--- src/rtl/sprite_mem_arbiter_if.sv ---
// Sprite memory arbiter bus interface.
// Bundles the requester handshake (req/addr/elem -> gnt, rsp_valid/rsp_data)
// and the sprite memory read port (read_enable/address/element <- dataout).
//   slave  : arbiter view (drives gnt, responses and the memory request)
//   master : environment view (requesters plus the memory itself)
interface sprite_mem_arbiter_if #(
    parameter int NUM_REQ = 3,
    parameter int ADDR_W  = 10,
    parameter int ELEM_W  = 3,
    parameter int DATA_W  = 12
);
    logic                      video_active;
    logic [NUM_REQ-1:0]        req;
    logic [NUM_REQ*ADDR_W-1:0] req_addr;
    logic [NUM_REQ*ELEM_W-1:0] req_elem;
    logic [NUM_REQ-1:0]        gnt;
    logic [NUM_REQ-1:0]        rsp_valid;
    logic [DATA_W-1:0]         rsp_data;
    logic                      mem_read_enable;
    logic [ADDR_W-1:0]         mem_address;
    logic [ELEM_W-1:0]         mem_element;
    logic [DATA_W-1:0]         mem_dataout;

    modport slave (
        input  video_active, req, req_addr, req_elem, mem_dataout,
        output gnt, rsp_valid, rsp_data, mem_read_enable, mem_address, mem_element
    );

    modport master (
        output video_active, req, req_addr, req_elem, mem_dataout,
        input  gnt, rsp_valid, rsp_data, mem_read_enable, mem_address, mem_element
    );
endinterface

--- src/rtl/sprite_mem_arbiter.sv ---
// Sprite memory read-port arbiter.
// Shares one sprite memory read port between NUM_REQ requesters. Requester 0
// (pixel renderer) has hard priority while video_active is high; the others
// are served round-robin, and any low-priority requester denied STARVE_LIMIT
// consecutive cycles is forced through. Returned data is routed back with a
// one-hot rsp_valid strobe MEM_LATENCY+1 cycles after the accepting edge.
// Ports:
//   clk    : system clock
//   reset  : asynchronous, active-high reset
//   bus    : sprite_mem_arbiter_if.slave (requester handshake + memory port)
// Optional (macro ARB_STATS_EN):
//   grant_count   : per-requester saturating 16-bit grant counters
//   starve_events : saturating count of forced starvation grants
module sprite_mem_arbiter #(
    parameter int NUM_REQ      = 3,
    parameter int ADDR_W       = 10,
    parameter int ELEM_W       = 3,
    parameter int DATA_W       = 12,
    parameter int MEM_LATENCY  = 1,
    parameter int STARVE_LIMIT = 15
) (
    input  logic                    clk,
    input  logic                    reset,
    sprite_mem_arbiter_if.slave     bus
`ifdef ARB_STATS_EN
    ,
    output logic [NUM_REQ*16-1:0]   grant_count,
    output logic [15:0]             starve_events
`endif
);
    localparam int PTR_W = (NUM_REQ > 1) ? $clog2(NUM_REQ) : 1;
    localparam int CNT_W = $clog2(STARVE_LIMIT + 1);
    localparam logic [CNT_W-1:0] CNT_MAX = CNT_W'(STARVE_LIMIT);
    localparam logic [PTR_W-1:0] PTR_RST = (NUM_REQ > 1) ? PTR_W'(1) : '0;

    logic [PTR_W-1:0]   rr_ptr_q, rr_ptr_d;
    logic [CNT_W-1:0]   starve_q [NUM_REQ];
    logic [CNT_W-1:0]   starve_d [NUM_REQ];
    logic [NUM_REQ-1:0] tag_q [MEM_LATENCY+1];
    logic [NUM_REQ-1:0] tag_d [MEM_LATENCY+1];
    logic               mem_re_q, mem_re_d;
    logic [ADDR_W-1:0]  mem_addr_q, mem_addr_d;
    logic [ELEM_W-1:0]  mem_elem_q, mem_elem_d;
    logic [NUM_REQ-1:0] rsp_valid_q, rsp_valid_d;
    logic [DATA_W-1:0]  rsp_data_q, rsp_data_d;

    logic [NUM_REQ-1:0] gnt;
    logic [PTR_W-1:0]   win_idx;
    logic               forced, pri0_win, rr_win, have_win;
    int                 idx;

    // Winner selection. Loops run from high to low so the last match is the
    // lowest index (forced) or the smallest offset from the pointer (RR).
    always_comb begin
        forced   = 1'b0;
        pri0_win = 1'b0;
        rr_win   = 1'b0;
        win_idx  = '0;
        idx      = 0;
        for (int i = NUM_REQ - 1; i >= 1; i--) begin
            if (bus.req[i] && (starve_q[i] == CNT_MAX)) begin
                forced  = 1'b1;
                win_idx = PTR_W'(i);
            end
        end
        if (!forced) begin
            if (bus.video_active && bus.req[0]) begin
                pri0_win = 1'b1;
                win_idx  = '0;
            end else begin
                for (int k = NUM_REQ - 1; k >= 0; k--) begin
                    idx = int'(rr_ptr_q) + k;
                    if (idx >= NUM_REQ) idx = idx - NUM_REQ;
                    if (bus.req[idx]) begin
                        rr_win  = 1'b1;
                        win_idx = PTR_W'(idx);
                    end
                end
            end
        end
        have_win = forced | pri0_win | rr_win;
        gnt = '0;
        // No grant while reset is held: a requester must not see a transfer
        // that the flopped issue stage is about to discard.
        if (have_win && !reset) gnt[win_idx] = 1'b1;
    end

    always_comb begin
        rr_ptr_d = rr_ptr_q;
        if (rr_win && !reset)
            rr_ptr_d = (win_idx == PTR_W'(NUM_REQ - 1)) ? '0 : win_idx + PTR_W'(1);

        starve_d[0] = '0;
        for (int i = 1; i < NUM_REQ; i++) begin
            if (bus.req[i] && !gnt[i])
                starve_d[i] = (starve_q[i] == CNT_MAX) ? CNT_MAX : starve_q[i] + CNT_W'(1);
            else
                starve_d[i] = '0;
        end

        mem_re_d   = |gnt;
        mem_addr_d = mem_addr_q;
        mem_elem_d = mem_elem_q;
        if (|gnt) begin
            mem_addr_d = bus.req_addr[win_idx*ADDR_W +: ADDR_W];
            mem_elem_d = bus.req_elem[win_idx*ELEM_W +: ELEM_W];
        end

        // Entry 0 rides alongside the issued address; the last entry lines up
        // with valid mem_dataout and feeds the response register.
        tag_d[0] = gnt;
        for (int j = 1; j <= MEM_LATENCY; j++) tag_d[j] = tag_q[j-1];

        rsp_valid_d = tag_q[MEM_LATENCY];
        rsp_data_d  = (|tag_q[MEM_LATENCY]) ? bus.mem_dataout : rsp_data_q;
    end

    always_ff @(posedge clk or posedge reset) begin
        if (reset) begin
            rr_ptr_q    <= PTR_RST;
            mem_re_q    <= 1'b0;
            mem_addr_q  <= '0;
            mem_elem_q  <= '0;
            rsp_valid_q <= '0;
            rsp_data_q  <= '0;
            for (int i = 0; i < NUM_REQ; i++) starve_q[i] <= '0;
            for (int j = 0; j <= MEM_LATENCY; j++) tag_q[j] <= '0;
        end else begin
            rr_ptr_q    <= rr_ptr_d;
            mem_re_q    <= mem_re_d;
            mem_addr_q  <= mem_addr_d;
            mem_elem_q  <= mem_elem_d;
            rsp_valid_q <= rsp_valid_d;
            rsp_data_q  <= rsp_data_d;
            for (int i = 0; i < NUM_REQ; i++) starve_q[i] <= starve_d[i];
            for (int j = 0; j <= MEM_LATENCY; j++) tag_q[j] <= tag_d[j];
        end
    end

    assign bus.gnt             = gnt;
    assign bus.mem_read_enable = mem_re_q;
    assign bus.mem_address     = mem_addr_q;
    assign bus.mem_element     = mem_elem_q;
    assign bus.rsp_valid       = rsp_valid_q;
    assign bus.rsp_data        = rsp_data_q;

`ifdef ARB_STATS_EN
    logic [15:0] grant_cnt_q [NUM_REQ];
    logic [15:0] grant_cnt_d [NUM_REQ];
    logic [15:0] starve_ev_q, starve_ev_d;

    always_comb begin
        for (int i = 0; i < NUM_REQ; i++)
            grant_cnt_d[i] = (gnt[i] && (grant_cnt_q[i] != 16'hFFFF)) ?
                             grant_cnt_q[i] + 16'd1 : grant_cnt_q[i];
        starve_ev_d = (forced && (|gnt) && (starve_ev_q != 16'hFFFF)) ?
                      starve_ev_q + 16'd1 : starve_ev_q;
    end

    always_ff @(posedge clk or posedge reset) begin
        if (reset) begin
            for (int i = 0; i < NUM_REQ; i++) grant_cnt_q[i] <= '0;
            starve_ev_q <= '0;
        end else begin
            for (int i = 0; i < NUM_REQ; i++) grant_cnt_q[i] <= grant_cnt_d[i];
            starve_ev_q <= starve_ev_d;
        end
    end

    always_comb begin
        grant_count = '0;
        for (int i = 0; i < NUM_REQ; i++) grant_count[i*16 +: 16] = grant_cnt_q[i];
    end
    assign starve_events = starve_ev_q;
`endif
endmodule

--- src/flat_wrapper.sv ---
// flat-port wrapper written by rule: the top's interface ports become plain ports
module sprite_mem_arbiter_flat 
#(
    parameter int NUM_REQ      = 3,
    parameter int ADDR_W       = 10,
    parameter int ELEM_W       = 3,
    parameter int DATA_W       = 12,
    parameter int MEM_LATENCY  = 1,
    parameter int STARVE_LIMIT = 15
)
  (clk, reset, bus_video_active, bus_req, bus_req_addr, bus_req_elem, bus_mem_dataout, bus_gnt, bus_rsp_valid, bus_rsp_data, bus_mem_read_enable, bus_mem_address, bus_mem_element);
  sprite_mem_arbiter_if #(.NUM_REQ(NUM_REQ), .ADDR_W(ADDR_W), .ELEM_W(ELEM_W), .DATA_W(DATA_W)) bus_i ();
  input  logic clk;
  input  logic reset;
  input wire logic [$bits(bus_i.video_active)-1:0] bus_video_active;
  input wire logic [$bits(bus_i.req)-1:0] bus_req;
  input wire logic [$bits(bus_i.req_addr)-1:0] bus_req_addr;
  input wire logic [$bits(bus_i.req_elem)-1:0] bus_req_elem;
  input wire logic [$bits(bus_i.mem_dataout)-1:0] bus_mem_dataout;
  output wire logic [$bits(bus_i.gnt)-1:0] bus_gnt;
  output wire logic [$bits(bus_i.rsp_valid)-1:0] bus_rsp_valid;
  output wire logic [$bits(bus_i.rsp_data)-1:0] bus_rsp_data;
  output wire logic [$bits(bus_i.mem_read_enable)-1:0] bus_mem_read_enable;
  output wire logic [$bits(bus_i.mem_address)-1:0] bus_mem_address;
  output wire logic [$bits(bus_i.mem_element)-1:0] bus_mem_element;
  assign bus_i.video_active = bus_video_active;
  assign bus_i.req = bus_req;
  assign bus_i.req_addr = bus_req_addr;
  assign bus_i.req_elem = bus_req_elem;
  assign bus_i.mem_dataout = bus_mem_dataout;
  assign bus_gnt = bus_i.gnt;
  assign bus_rsp_valid = bus_i.rsp_valid;
  assign bus_rsp_data = bus_i.rsp_data;
  assign bus_mem_read_enable = bus_i.mem_read_enable;
  assign bus_mem_address = bus_i.mem_address;
  assign bus_mem_element = bus_i.mem_element;
  sprite_mem_arbiter #(.NUM_REQ(NUM_REQ), .ADDR_W(ADDR_W), .ELEM_W(ELEM_W), .DATA_W(DATA_W), .MEM_LATENCY(MEM_LATENCY), .STARVE_LIMIT(STARVE_LIMIT)) u_core (.clk(clk), .reset(reset), .bus(bus_i));
endmodule
--- config.mk ---
export PLATFORM = asap7
export DESIGN_NAME = sprite_mem_arbiter_flat
export DESIGN_NICKNAME = d
export VERILOG_FILES = /design/src/rtl/sprite_mem_arbiter_if.sv /design/src/rtl/sprite_mem_arbiter.sv /design/src/flat_wrapper.sv
export SDC_FILE = /design/constraint.sdc
export NUM_CORES = 1
export LEC_CHECK = 0
export BUFFER_PORTS_ARGS = -buffer_cell BUFx3_ASAP7_75t_R
export CELL_PAD_IN_SITES_DETAIL_PLACEMENT = 0
export CELL_PAD_IN_SITES_GLOBAL_PLACEMENT = 2
export CORE_UTILIZATION = 25
export CORNER = BC
export DETAILED_ROUTE_END_ITERATION = 12
export PLACE_DENSITY_LB_ADDON = 0.1
export SYNTH_ARGS = -nofsm -noshare
export SYNTH_HDL_FRONTEND = slang
export SYNTH_SLANG_ARGS = --single-unit
--- constraint.sdc ---
# times in ps, capacitances in fF
create_clock -name clk -period 300 [get_ports clk]
set_clock_uncertainty 20 [all_clocks]
set_input_delay 45 -clock clk [delete_from_list [all_inputs] [get_ports clk]]
set_output_delay 45 -clock clk [all_outputs]
set_load 1 [all_outputs]
Yosys cells after proc, flatten, opt, wreduce, memory -nomap -nowiden
Index checks and enable logic that the tools add are counted.
{"block": "word_totals", "register_bits": 45, "latchBits": 0, "ram_bits": 0, "rom_bits": 0, "inputBits": 57, "out_inout_bits": 32, "elab_cells": 90, "mem_count": 0}
{"block": "op_classes", "addsub": 8, "mul": 2, "div": 0, "n_lt_le_gt_ge": 8, "eq_ne": 3, "n_shift": 2, "mux": 42, "bitwise": 2, "reduce_logical": 13}
{"operator": "32-bit 2-to-1 mux", "count": 9}
{"operator": "32-bit by 4-bit < comparator with 1-bit output (second input constant)", "count": 3}
{"operator": "32-bit by 3-bit >= comparator with 1-bit output (second input constant)", "count": 2}
{"operator": "32-bit by 3-bit subtractor with 32-bit output (second input constant)", "count": 2}
{"operator": "30-bit by 7-bit variable part select with 10-bit output", "count": 1}
{"operator": "1-bit 2-to-1 mux", "count": 16}
{"operator": "2-bit 2-to-1 mux", "count": 8}
{"operator": "4-bit 2-to-1 mux", "count": 4}
{"operator": "9-bit by 5-bit variable part select with 3-bit output", "count": 1}
{"operator": "4-bit by 1-bit adder with 4-bit output (second input constant)", "count": 2}
{"operator": "4-bit == test (second input constant)", "count": 2}
{"operator": "1-bit logical AND", "count": 8}
{"operator": "1-bit binary-select mux with 2-bit select", "count": 3}
{"operator": "3-bit OR reduction", "count": 2}
{"operator": "2-bit by 3-bit multiplier with 5-bit output (second input constant)", "count": 1}
{"operator": "2-bit by 2-bit multiplier with 4-bit output (second input constant)", "count": 1}
{"operator": "2-bit by 1-bit adder with 3-bit output (second input constant)", "count": 1}
{"operator": "2-bit by 2-bit adder with 3-bit output (second input constant)", "count": 1}
{"operator": "1-bit zero test", "count": 3}
{"operator": "2-bit by 3-bit < comparator with 1-bit output (second input constant)", "count": 1}
{"operator": "3-bit 2-to-1 mux", "count": 1}
{"operator": "2-bit by 2-bit subtractor with 3-bit output (second input constant)", "count": 1}
{"operator": "2-bit by 1-bit adder with 2-bit output (second input constant)", "count": 1}
{"operator": "1-bit demux with 2-bit select", "count": 1}
{"operator": "other kinds (4)", "count": 5}

Logic depth before layout (Yosys ltp)
Gate-level depths: netlist of run 1.
{"block": "depth", "depth_word": 21, "mapped_depth": 8, "depth_no_buf": 5}

Least setup slack after synthesis of run 1
OpenSTA, ideal clock, no wires.
{"block": "synth_path", "path_type": "flip-flop to output port", "start": "reg u_core.starve_q[4] in the netlist's numbering", "end": "out bus_gnt[2]", "t_arrival_ps": 196.2, "path_slack_ps": 38.8, "path_stages_with_launch": 8, "path_buffers": 2, "cell_sequence": "DFFASRHQNx1 > OR2x6 > OR4x2 > NAND2x2 > BUFx3 > NOR2x1 > AND2x2 > BUFx2"}
{"element": "from (decl)", "line": "sprite_mem_arbiter.sv:37", "rtl": "logic [CNT_W-1:0] starve_q [NUM_REQ];"}
{"element": "to (decl)", "line": "flat_wrapper.sv:20", "rtl": "output wire logic [$bits(bus_i.gnt)-1:0] bus_gnt;"}

Worst setup path after layout of run 1
{"block": "layout_path", "start": "reg u_core.starve_q[4] in the netlist's numbering", "end": "out bus_gnt[2]"}
{"block": "layout_via", "elab_chain_len": 13, "elab_cells_between_ends": 20, "classes_between": "order compare: 2; eq/ne: 1; mux: 12; bitwise: 2; reduce/logical: 3"}
{"element": "4-bit == test (*)", "line": "sprite_mem_arbiter.sv:61", "rtl": "if (bus.req[i] && (starve_q[i] == CNT_MAX)) begin"}
{"element": "1-bit logical AND (*)", "line": "sprite_mem_arbiter.sv:61"}
{"element": "2-bit 2-to-1 mux", "line": "sprite_mem_arbiter.sv:61"}
{"element": "2-bit 2-to-1 mux (3 in series)", "line": "sprite_mem_arbiter.sv:74", "rtl": "if (bus.req[idx]) begin"}
{"element": "2-bit 2-to-1 mux", "line": "sprite_mem_arbiter.sv:67", "rtl": "if (bus.video_active && bus.req[0]) begin"}
{"element": "2-bit 2-to-1 mux", "line": "sprite_mem_arbiter.sv:66", "rtl": "if (!forced) begin"}
{"element": "2-bit by 3-bit < comparator with 1-bit output (implied by the code) / 2-bit by 1-bit >= comparator with 1-bit output (equally long branches)", "line": "sprite_mem_arbiter.sv:85", "rtl": "if (have_win && !reset) gnt[win_idx] = 1'b1;"}
{"element": "1-bit logical AND (implied by the code)", "line": "sprite_mem_arbiter.sv:85"}
{"element": "1-bit 2-to-1 mux (implied by the code)", "line": "sprite_mem_arbiter.sv:85"}
{"element": "1-bit demux with 2-bit select", "line": "sprite_mem_arbiter.sv:85"}
{"element": "3-bit 2-to-1 mux (*)", "line": "sprite_mem_arbiter.sv:85"}
Every way passes the cells marked *; elsewhere a longest branch is shown, timed or not.

==> results of run 1 <==
report_power, final:
group	internal, uW	switching (uW)	total [uW]	leakage, uW
Clock	64.4	74.6	139	0.000658
Combinational	144	105	248	0.0185
Sequential	233	21.1	255	0.00520
Total	442	200	642	0.0244
sequential cells by signal, summed over array words and instances (netlist names):
name and cells:
u_core.bus.mem_address 10, u_core.rsp_valid_d 3, u_core.rr_ptr_q 2, u_core.bus.rsp_valid 3, u_core.bus.mem_read_enable 1, u_core.starve_q 8
u_core.tag_d 3, u_core.bus.mem_element 3, u_core.bus.rsp_data 12
Yosys cell counts:
cell type	number
INVx1	47
DFFASRHQNx1	45
OA211x2	31
AO21x1	29
NAND2x1	17
OA21x2	17
OR4x1	13
BUFx2	12
AND2x2	6
NOR2x1	5
AND3x1	4
OR3x1	4
BUFx3	3
OAI21x1	3
OR2x2	3
AO221x1	2
BUFx6f	2
AO32x1	1
AOI21x1	1
BUFx4f	1
NAND2x2	1
OAI22x1	1
OR2x6	1
OR4x2	1
TIEHIx1	1
how the worst max path moves through the flow:
| stage | from | cells past startpoint | endpoint |
|---|---|---|---|
| floorplan | u_core.starve_q[4]$_DFF_PP0_ | 7 | bus_gnt[2] |
| global placement | u_core.starve_q[4]$_DFF_PP0_ | 5 | bus_gnt[1] |
| detailed placement | u_core.starve_q[4]$_DFF_PP0_ | 5 | bus_gnt[1] |
| CTS | u_core.rr_ptr_q[0]$_DFFE_PP1P_ | 6 | bus_gnt[2] |
| global route | u_core.starve_q[4]$_DFF_PP0_ | 6 | bus_gnt[2] |
| finish | u_core.starve_q[4]$_DFF_PP0_ | 6 | bus_gnt[2] |
stage by stage:
stage / instance area (um^2) / instances / setup WS [ps]
after floorplan: 36.71 / 295 / 38.81
after global placement: 46.15 / 459 / 42.23
after detailed placement: 46.15 / 459 / 40.46
after CTS: 48.27 / 483 / 2.355
after global routing: 48.96 / 491 / 6.212
final: 48.96 / 491 / 13.53
cell type report:
class | count | area [um^2] | share of cell area [%]
sequential | 45 | 17.06 | 34.84
multi-input combinational | 140 | 14.08 | 28.77
timing repair buffer | 121 | 10.45 | 21.35
tap | 86 | 2.508 | 5.122
inverter | 47 | 2.070 | 4.229
tie | 45 | 1.968 | 4.020
clock buffer | 6 | 0.7436 | 1.519
clock inverter | 1 | 0.07290 | 0.1489
routing by layer:
| metal | global-route usage, % | part of all wire, % | wire length [um] |
|---|---|---|---|
| M2 | 12.99 | 39 | 360 |
| M3 | 11.54 | 47 | 433 |
| M4 | 1.988 | 6.7 | 61 |
| M5 | 3.178 | 6.3 | 58 |
| M6 | 0 | 0 | 0 |
| M7 | 0 | 0 | 0 |
timing repair:
action / CTS / global route
hold endpoints to repair: 12 / 2
hold buffers: 12 / 1
endpoints found under the setup margin: 3 / 2
setup buffers: 5 / 7
pin swaps: 1 / 2
cell families (layout without fill, tap and decap cells):
group / Yosys count / in the layout
AO/OA/AOI/OAI: 85 / 85
buffers and inverters: 65 / 175
flip-flops: 45 / 45
other: 1 / 45
AND/OR/NAND/NOR: 55 / 55
worst max-delay path, cell delays in order, from the launching register on:
cell and delay (ps):
DFFASRHQNx1 46, OR2x6 24, OR4x2 40, NAND2x2 18, NOR2x1 16, AND2x2 20
BUFx3 13
==> impl_results.md, run 1 <==
* Status: completed
* CTS Buf Count at 5
* Core area at 136.0 um^2
* Drt total wl at around 910 um
* R2R Setup Slk at between 60 and 70 ps
* CTS tree: built
* Synthesized flop and latch total at 45
* Crit Path Category: reg2out
* Clock latency at the later pin of the worst-skew pair at 44 ps
* Xor and xnor area share after synthesis at 0%
* Drt initial violations at 44
* Layout Nets at between 400 and 500
* Syn-to-layout area delta at 40.74%
* FF-to-FF End: u_core.bus.mem_address[2]$_DFFE_PP0P_
* Final ANT Viol Nets at 0
* Layout cell share with drive strength beyond 1 at 46.67%
* Largest net degree at the start of global routing at 61
* Hold WS at between 2 and 2.5 ps
* Adder-cell share of the synthesized area at 0%
* Hold endpoint: u_core.bus.mem_address[2]$_DFFE_PP0P_
* Slew Viols, Final at 0
* Setup Viol. Count Final at 0
* Relative slew slack at between 50% and 60%
* CTS root buf: BUFx4
* DRC Markers at 0
* Filler cells at ~710
* Final Cycle Share at between 90% and 100%
* Setup tns final at 0 ps
* CP arrival at 221 ps
* Hold/Removal Path Class: in2reg
* Clock Pin Slew Worst Setup and Hold Paths at 20 ps
* Top cell type's share of synthesized area at about half
* Most frequent cells in the layout: 107 x BUFx3, 46 x INVx1, 45 x DFFASRHQNx1, 45 x TIEHIx1, 31 x OA211x2
* Compound-Gate Fraction of Synth Area at ~26%
* Synth top area cells: DFFASRHQNx1 49%, OA211x2 10%, AO21x1 7.3%
* CP endpoint kind: primary output
* Synth area leader: DFFASRHQNx1
* Hpwl dp at between 600 and 700 um
* Max IR drop VDD at about 3200 uV
* Die Span X at roughly 14 um
* Routed wire per std cell at approximately 1.9 um
* Critical Path Source Type: flop
* Clock sinks at 45
* I/O Pins at 89
* Row cnt at 43
* Post-Synthesis Cells at ~250
* Unique masters post-synth at 25
* Initial cell density of the core at between 20% and 30%
* Vias/cell at 5.874
* Gr ovfl total at 0
* First-pass GRT wire length at 1416 um
* WHS Path Cells at 3
* Power Dens Cells at ~13000 mW/mm^2
* Die footprint at between 150 and 200 um^2
* Synth Cell Area at approximately 35 um^2
* Largest family of logic cells by synthesized area: compound AO/OA/AOI/OAI gates
* Final min period at between 200 and 300 ps
* Final hold vios at 0
* Worst-Margin Slew at 158.3 ps
* Hold_sp: bus_req_addr[22]
* Final core occ at 35.99%
* Initial DRT Pass Iterations at 3
* Power, Total at between 600 and 700 uW
* Simple-gate share of the synthesized area at approximately 15%
* RSZ-0062 raised after global routing: no
* Synth Warn # at 1
* Crit-path max FO at 5
* Max Cap Viol at 0
* Register area share after synthesis at between 40% and 50%
* Via count at 2884
* Antenna Cells at 0
* Worst r2r path cells at 7
* P_leak at between 0.02 and 0.025 uW
* Longest Clk Path Bufs at 2
* Buffers on Ports at a little under 90
* Die height at 13.80 um
* Syn Area/Cell at ~0.14 um^2
* Cts repair resizes at 0
* Total GRT Usage at 6.027%
* Vias in the first global route at between 2000 and 3000
* Max Freq at between 3000 and 4000 MHz
* CP required at about 240 ps
* Worst R2R Start: u_core.starve_q[4]$_DFF_PP0_
* Htree depth at 2
* Global placer's final weighted congestion at around 0.52
* Commonest non-fill, non-tap cell in the layout: BUFx3
(Power assumes the default switching activity.)
==> run 2, diff against run 1 <==
Settings changed: ABC_AREA from default to 1, RECOVER_POWER from default to 100, SLEW_MARGIN from default to 20.
==> impl_results.md, run 2 <==
* Worst r2r path cells at 12 (+5)
* Clock power frac at 11.7% (-9.9 points)
* Routed wire per std cell at 1.469 um (-21%)
* Final min period at 305.2 ps (+18.75 ps)
* Pre-CTS WS at 24.90 ps (-15.56 ps)
* Register area share after synthesis at 44.03% (-5.0 points)
* Unique masters post-synth at 22 (-12%)
* RSZ-0062 raised after global routing: yes
* Clock latency at the later pin of the worst-skew pair at 44 ps (about the same)
* Failing checks: negative setup slack
* Vias/cell at 4.962 (-16%)
* Slew Viols, Final at 0 (unchanged)
* Power Dens Cells at 20030 mW/mm^2 (+53%)
* Synth area leader: DFFASRHQNx1
* Drt total wl at 855 um (-6.5%)
* Hold endpoint: u_core.bus.mem_address[8]$_DFFE_PP0P_
* P_leak at 0.02770 uW (+14%)
* Die Span X at 14.45 um (+4.7%)
* Worst-Margin Slew at 158.1 ps (-0.2639 ps)
* Final hold vios at 0 (unchanged)
* Synth Cell Area at 38.74 um^2 (+11%)
* DRC Markers at 0 (unchanged)
* Register share of total power at 33.7% (-6.0 points)
* CTS tree: built
* FF-to-FF End: u_core.bus.mem_address[5]$_DFFE_PP0P_
* Vias in the first global route at 2885 (+6.1%)
* R2R Setup Slk at 11 ps (-53 ps)
* Final core occ at 37.00% (+1.0 points)
* CP required at 235 ps (about the same)
* Syn Area/Cell at 0.1291 um^2 (-6.8%)
* Max IR drop VDD at 3233 uV (+0.54%)
* CTS root buf: BUFx4
* Setup Viol. Count Final at 2 (+2)
* Psw at 444.5 uW (+120%)
* Crit-path max FO at 5 (unchanged)
* WHS Path Cells at 4 (+1)
* Layout Nets at 548 (+19%)
* Drt initial violations at 34 (-23%)
* Gr ovfl total at 0 (unchanged)
* Hpwl dp at 625.7 um (-8.0%)
* FFs w/ async S/R, synth at 100.0% (unchanged)
* Final Cycle Share at 101.7% (+6.3 points)
* Initial DRT Pass Iterations at 4 (+1)
* Count leader, synth: INVx1
* Htree depth at 2 (unchanged)
* Hold_sp: bus_req_addr[18]
* Layout cell share with drive strength beyond 1 at 39.43% (-7.2 points)
* Max reg flops at 12 (unchanged)
* Core area at 150.9 um^2 (+11%)
* Syn-to-layout area delta at 44.15%
* Die footprint at 208.7 um^2 (+9.7%)
* Crit Path Category: reg2out
* Final ANT Viol Nets at 0 (unchanged)
* Initial cell density of the core at 25.67% (+0.10 points)
* First-pass GRT wire length at 1355 um (-4.3%)
* Status: finished with violations
* Total GRT Usage at 5.154% (-0.87 points)
* Relative slew slack at 50.61% (+0.082 points)
* CP arrival at 240 ps (+19 ps)
* Die height at 14.45 um (+4.7%)
* Top cell type's share of synthesized area at 44.03% (-5.0 points)
* Via count at 2888 (+0.14%)
* Clock sinks at 45 (unchanged)
* Most frequent cells in the layout: 78 x BUFx3, 72 x BUFx2, 64 x INVx1
* Synth top area cells: DFFASRHQNx1 44%, NAND2x1 11%, NOR2x1 11%
* Synth Warn # at 1 (unchanged)
* Combinational power share at 54.7% (+16 points)
* CP endpoint kind: primary output
* Buffers on Ports at 88 (unchanged)
* Max Cap Viol at 0 (unchanged)
* Post-Synthesis Cells at 300 (+20%)
* Hold/Removal Path Class: in2reg
* Clock Pin Slew Worst Setup and Hold Paths at 22 ps (+2 ps)
* Critical Path Source Type: flop
* Cell-internal power at 674.1 uW (+53%)
* Most frequent cells after synthesis: 66 x INVx1, 48 x NAND2x1, 48 x NOR2x1
* Antenna Cells at 0 (unchanged)
* Longest Clk Path Bufs at 2 (unchanged)
* Largest net degree at the start of global routing at 46 (-25%)
* CTS Buf Count at 5 (unchanged)
* Prevailing post-synth register cell: DFFASRHQNx1
* Global placer's final weighted congestion at 0.5080 (-3.1%)
* Sw frac at 39.74% (+8.5 points)
* Row cnt at 45 (+4.7%)
* Fin worst setup slack at -5.223 ps (-18.75 ps)
* I/O Pins at 89 (unchanged)
* Synthesized flop and latch total at 45 (unchanged)
* Worst R2R Start: u_core.rr_ptr_q[0]$_DFFE_PP1P_
* Max Freq at 3276 MHz (-6.1%)
* Commonest non-fill, non-tap cell in the layout: BUFx3
[run 2: cell types whose count changed after synthesis, sizes merged, moves of 4 or more]
cell	previous run	this run
BUF	18	13
OR2	4	0
INV	47	67
NAND3	0	5
AOI21	1	18
NOR2	5	49
OAI21	3	19
NAND2	18	48
AO21	29	2
OA211	31	0
OR4	14	0
[run 2: power groups by stage]
stage          Clock [uW]  Combinational (uW)  Sequential (uW)
3_3_place_gp            0                 543              388
4_1_cts               135                 628              377
2_1_floorplan           0                 393              379
3_5_place_dp            0                 541              389
5_1_grt               142                 647              382
6_report              130                 612              376
[run 2: per-layer routing]
layer  up-vias  track usage [%]  routed length (um)
M7           -                0                   0
M1        1219                -                   -
M3         125            10.18                 411
M6           0                0                   0
M4          51            2.622                  79
M2        1493            9.757                 312
M5           0            2.829                  52
[run 2: repair_timing]
action | 4_1_cts | 5_1_grt
hold buffers | 40 | 1
endpoints found under the setup margin | 1 | 2
endpoints found under the hold margin | 32 | 1
gates resized for setup | 6 | 0
pin swaps | 7 | 9
setup buffers | 10 | 8
[run 2: final cells by class]
| type | count | area, um^2 |
|---|---|---|
| Tie cell | 45 | 1.968 |
| Inverter | 67 | 2.989 |
| Timing Repair Buffer | 153 | 12.51 |
| Clock buffer | 5 | 0.5103 |
| Tap cell | 90 | 2.624 |
| Sequential cell | 45 | 17.06 |
| Clock inverter | 3 | 0.2479 |
| Multi-Input combinational cell | 174 | 17.93 |
| Fill cell | 828 | 95.06 |
[run 2: through the flow]
step | setup TNS (ps) | cells | hold WS (ps) | total power, uW | instance area [um^2]
2_1_floorplan | 0 | 344 | 10.83 | 771.9 | 40.68
3_3_place_gp | 0 | 515 | 11.79 | 930.7 | 50.40
3_5_place_dp | 0 | 515 | 11.54 | 930.3 | 50.40
4_1_cts | -7.342 | 573 | 0.5908 | 1140 | 55.52
5_1_grt | -38.12 | 582 | 0.4901 | 1171 | 55.84
6_report | -6.894 | 582 | 2.584 | 1119 | 55.84
[run 2: worst max path at each step]
stage / startpoint / end / cells past startpoint / slack [ps]
after floorplan: reset / bus_gnt[2] / 6 / 5
after global placement: u_core.rr_ptr_q[1]$_DFFE_PP0P_ / bus_gnt[0] / 9 / 27
after detailed placement: u_core.rr_ptr_q[1]$_DFFE_PP0P_ / bus_gnt[0] / 9 / 25
after CTS: u_core.rr_ptr_q[0]$_DFFE_PP1P_ / bus_gnt[0] / 9 / -7
after global routing: u_core.rr_ptr_q[0]$_DFFE_PP1P_ / bus_gnt[0] / 11 / -16
final: u_core.rr_ptr_q[0]$_DFFE_PP1P_ / bus_gnt[0] / 11 / -5
[run 2: worst max-delay path, stage by stage (launching register included)]
cell and delay (ps):
DFFASRHQNx1 57, INVx3 18, NOR2x1 13, NAND2x1 17, INVx2 9, NOR2x1 10, NAND2x1 8, OAI21x1 13
AND2x4 17, NAND2x2 7, NOR2x1 10, BUFx3 15
[run 2: cell families (layout without fill, tap and decap cells)]
kind of cell | Yosys count | count (layout) | share of synthesized area, %
other | 1 | 45 | 0.1129
AND/OR/NAND/NOR | 116 | 116 | 27.85
flip-flops | 45 | 45 | 44.03
AO/OA/AOI/OAI | 56 | 56 | 16.45
buffers and inverters | 80 | 228 | 10.69
XOR/XNOR | 2 | 2 | 0.8656
==> run 3, diff against run 2 <==
Settings changed: HOLD_SLACK_MARGIN from default to 3.0.
==> impl_results.md, run 3 (synthesis results as in run 2) <==
* Max Freq at 3276 MHz (about the same)
* Core area at 150.9 um^2 (unchanged)
* Vias in the first global route at 3068 (+6.3%)
* Psw at 447.4 uW (+0.64%)
* Via count at 3055 (+5.8%)
* Total GRT Usage at 5.298% (+0.14 points)
* Final ANT Viol Nets at 0 (unchanged)
* Drt initial violations at 38 (+12%)
* Initial cell density of the core at 25.67% (unchanged)
* Clock latency at the later pin of the worst-skew pair at 44 ps (about the same)
* Fin worst setup slack at -5.214 ps (+0.008360 ps)
* CP required at 235 ps (about the same)
* Setup tns final at -6.876 ps (+0.01762 ps)
* Antenna Cells at 0 (unchanged)
* CP arrival at 240 ps (about the same)
* Relative slew slack at 50.61% (about the same)
* Final Cycle Share at 101.7% (about the same)
* Final non-filler cell total at 619 (+6.4%)
* Status: finished with violations
* Drt total wl at 868 um (+1.5%)
* Crit-path max FO at 5 (unchanged)
* CTS root buf: BUFx4
* Cell-internal power at 681.9 uW (+1.2%)
* Final core occ at 38.79% (+1.8 points)
* Hold/Removal Path Class: in2reg
* Max Cap Viol at 0 (unchanged)
* Layout Nets at 585 (+6.8%)
* Clock Pin Slew Worst Setup and Hold Paths at 22 ps (about the same)
* Setup Viol. Count Final at 2 (unchanged)
* Final min period at 305.2 ps (-0.008360 ps)
* Worst-Margin Slew at 158.1 ps (-0.004028 ps)
* Die footprint at 208.7 um^2 (unchanged)
* Global placer's final weighted congestion at 0.5080 (unchanged)
* Syn-to-layout area delta at 51.11%
* Largest net degree at the start of global routing at 46 (unchanged)
* Die Span X at 14.45 um (unchanged)
* P_leak at 0.02931 uW (+5.8%)
* Most frequent cells in the layout: 109 x BUFx2, 78 x BUFx3, 64 x INVx1
* RSZ-0062 raised after global routing: yes
* M3 wire length at 428 um (+4.1%)
* Wl on M2 at 311 um (-0.32%)
* Routed wire per std cell at 1.402 um (-4.5%)
* Commonest non-fill, non-tap cell in the layout: BUFx2
* M4 wire length at 75 um (-5.1%)
* Sw frac at 39.62% (-0.12 points)
* DRC Markers at 0 (unchanged)
* Top layer in use: M5
* CTS tree: built
* Max reg flops at 12 (unchanged)
* CP endpoint kind: primary output
* Power Dens Cells at 19290 mW/mm^2 (-3.7%)
* Row cnt at 45 (unchanged)
* CTS Buf Count at 5 (unchanged)
* Die height at 14.45 um (unchanged)
* Register share of total power at 33.3% (-0.4 points)
* Crit Path Category: reg2out
* Buffers on Ports at 88 (unchanged)
* Final hold vios at 0 (unchanged)
* Clock sinks at 45 (unchanged)
* Hold WS at 10.25 ps (+7.669 ps)
* Failing checks: negative setup slack
* First-pass GRT wire length at 1408 um (+3.9%)
* Longest Clk Path Bufs at 2 (unchanged)
* Placed cell count at 515 (unchanged)
* Combinational power share at 55.1% (+0.4 points)
* Clock power frac at 11.6% (about the same)
* Htree depth at 2 (unchanged)
* Dpl cell area at 50.40 um^2 (unchanged)
* Hpwl dp at 625.7 um (unchanged)
* Vias/cell at 4.935 (-0.54%)
* I/O Pins at 89 (unchanged)
* Slew Viols, Final at 0 (unchanged)
* Gr ovfl total at 0 (unchanged)
* Fin area at 58.54 um^2 (+4.8%)
* Max IR drop VDD at 3292 uV (+1.8%)
* Initial DRT Pass Iterations at 4 (unchanged)
* Critical Path Source Type: flop
* Layout cell share with drive strength beyond 1 at 43.67% (+4.2 points)
-- run 3: changes by cell type in the layout (fill, tap and decap cells not counted) --
cell and change:
BUFx2 +37
-- run 3: final timing paths --
path,slack (ps),depth (start not counted),to,start
min,10,4,u_core.starve_q[1]$_DFF_PP0_,bus_req[2]
max in group asynchronous,177,3,u_core.rr_ptr_q[0]$_DFFE_PP1P_,reset
max reg2reg,14,12,u_core.bus.mem_address[5]$_DFFE_PP0P_,u_core.rr_ptr_q[0]$_DFFE_PP1P_
min in group asynchronous,27,3,u_core.starve_q[0]$_DFF_PP0_,reset
max,-5,11,bus_gnt[0],u_core.rr_ptr_q[0]$_DFFE_PP1P_
min reg2reg,11,1,u_core.rsp_valid_d[1]$_DFF_PP0_,u_core.tag_d[1]$_DFF_PP0_
-- run 3: final cells by class --
type	count	area, um^2
Fill cell	843	92.36
Multi-Input combinational cell	174	17.93
Sequential cell	45	17.06
Timing Repair Buffer	190	15.21
Inverter	67	2.989
Tap cell	90	2.624
Tie cell	45	1.968
Clock buffer	5	0.5103
Clock inverter	3	0.2479
-- run 3: per-stage QoR --
step / total power, uW / setup WS [ps]
final: 1129 / -5.214
after global routing: 1182 / -16.26
after CTS: 1151 / -7.342
after detailed placement: 930.3 / 24.90
after global placement: 930.7 / 27.21
after floorplan: 771.9 / 5.123
-- run 3: critical path, cell delays in order (launching register included) --
cell,delay (ps)
DFFASRHQNx1,57
INVx3,18
NOR2x1,13
NAND2x1,17
INVx2,9
NOR2x1,10
NAND2x1,8
OAI21x1,13
AND2x4,17
NAND2x2,7
NOR2x1,10
BUFx3,15
-- run 3: repair_timing --
| action | in CTS | in global routing |
|---|---|---|
| hold endpoints to repair | 33 | 0 |
| setup buffers | 10 | 8 |
| pin swaps | 7 | 9 |
| hold buffers | 78 | 0 |
| resized for setup | 6 | 0 |
| gates cloned | 0 | 0 |
| endpoints found under the setup margin | 1 | 2 |
-- run 3: power groups by stage --
| stage | clock network, uW | logic (uW) | registers (uW) |
|---|---|---|---|
| after detailed placement | 0 | 541 | 389 |
| after CTS | 135 | 638 | 377 |
| after global placement | 0 | 543 | 388 |
| after global routing | 141 | 658 | 382 |
| final | 131 | 622 | 377 |
| after floorplan | 0 | 393 | 379 |
-- run 3: layer usage --
metal	track usage, %	vias to the layer above
M1	-	1293
M2	9.879	1584
M3	10.74	127
M4	2.584	51
M5	2.829	0
M6	0	0
M7	0	-
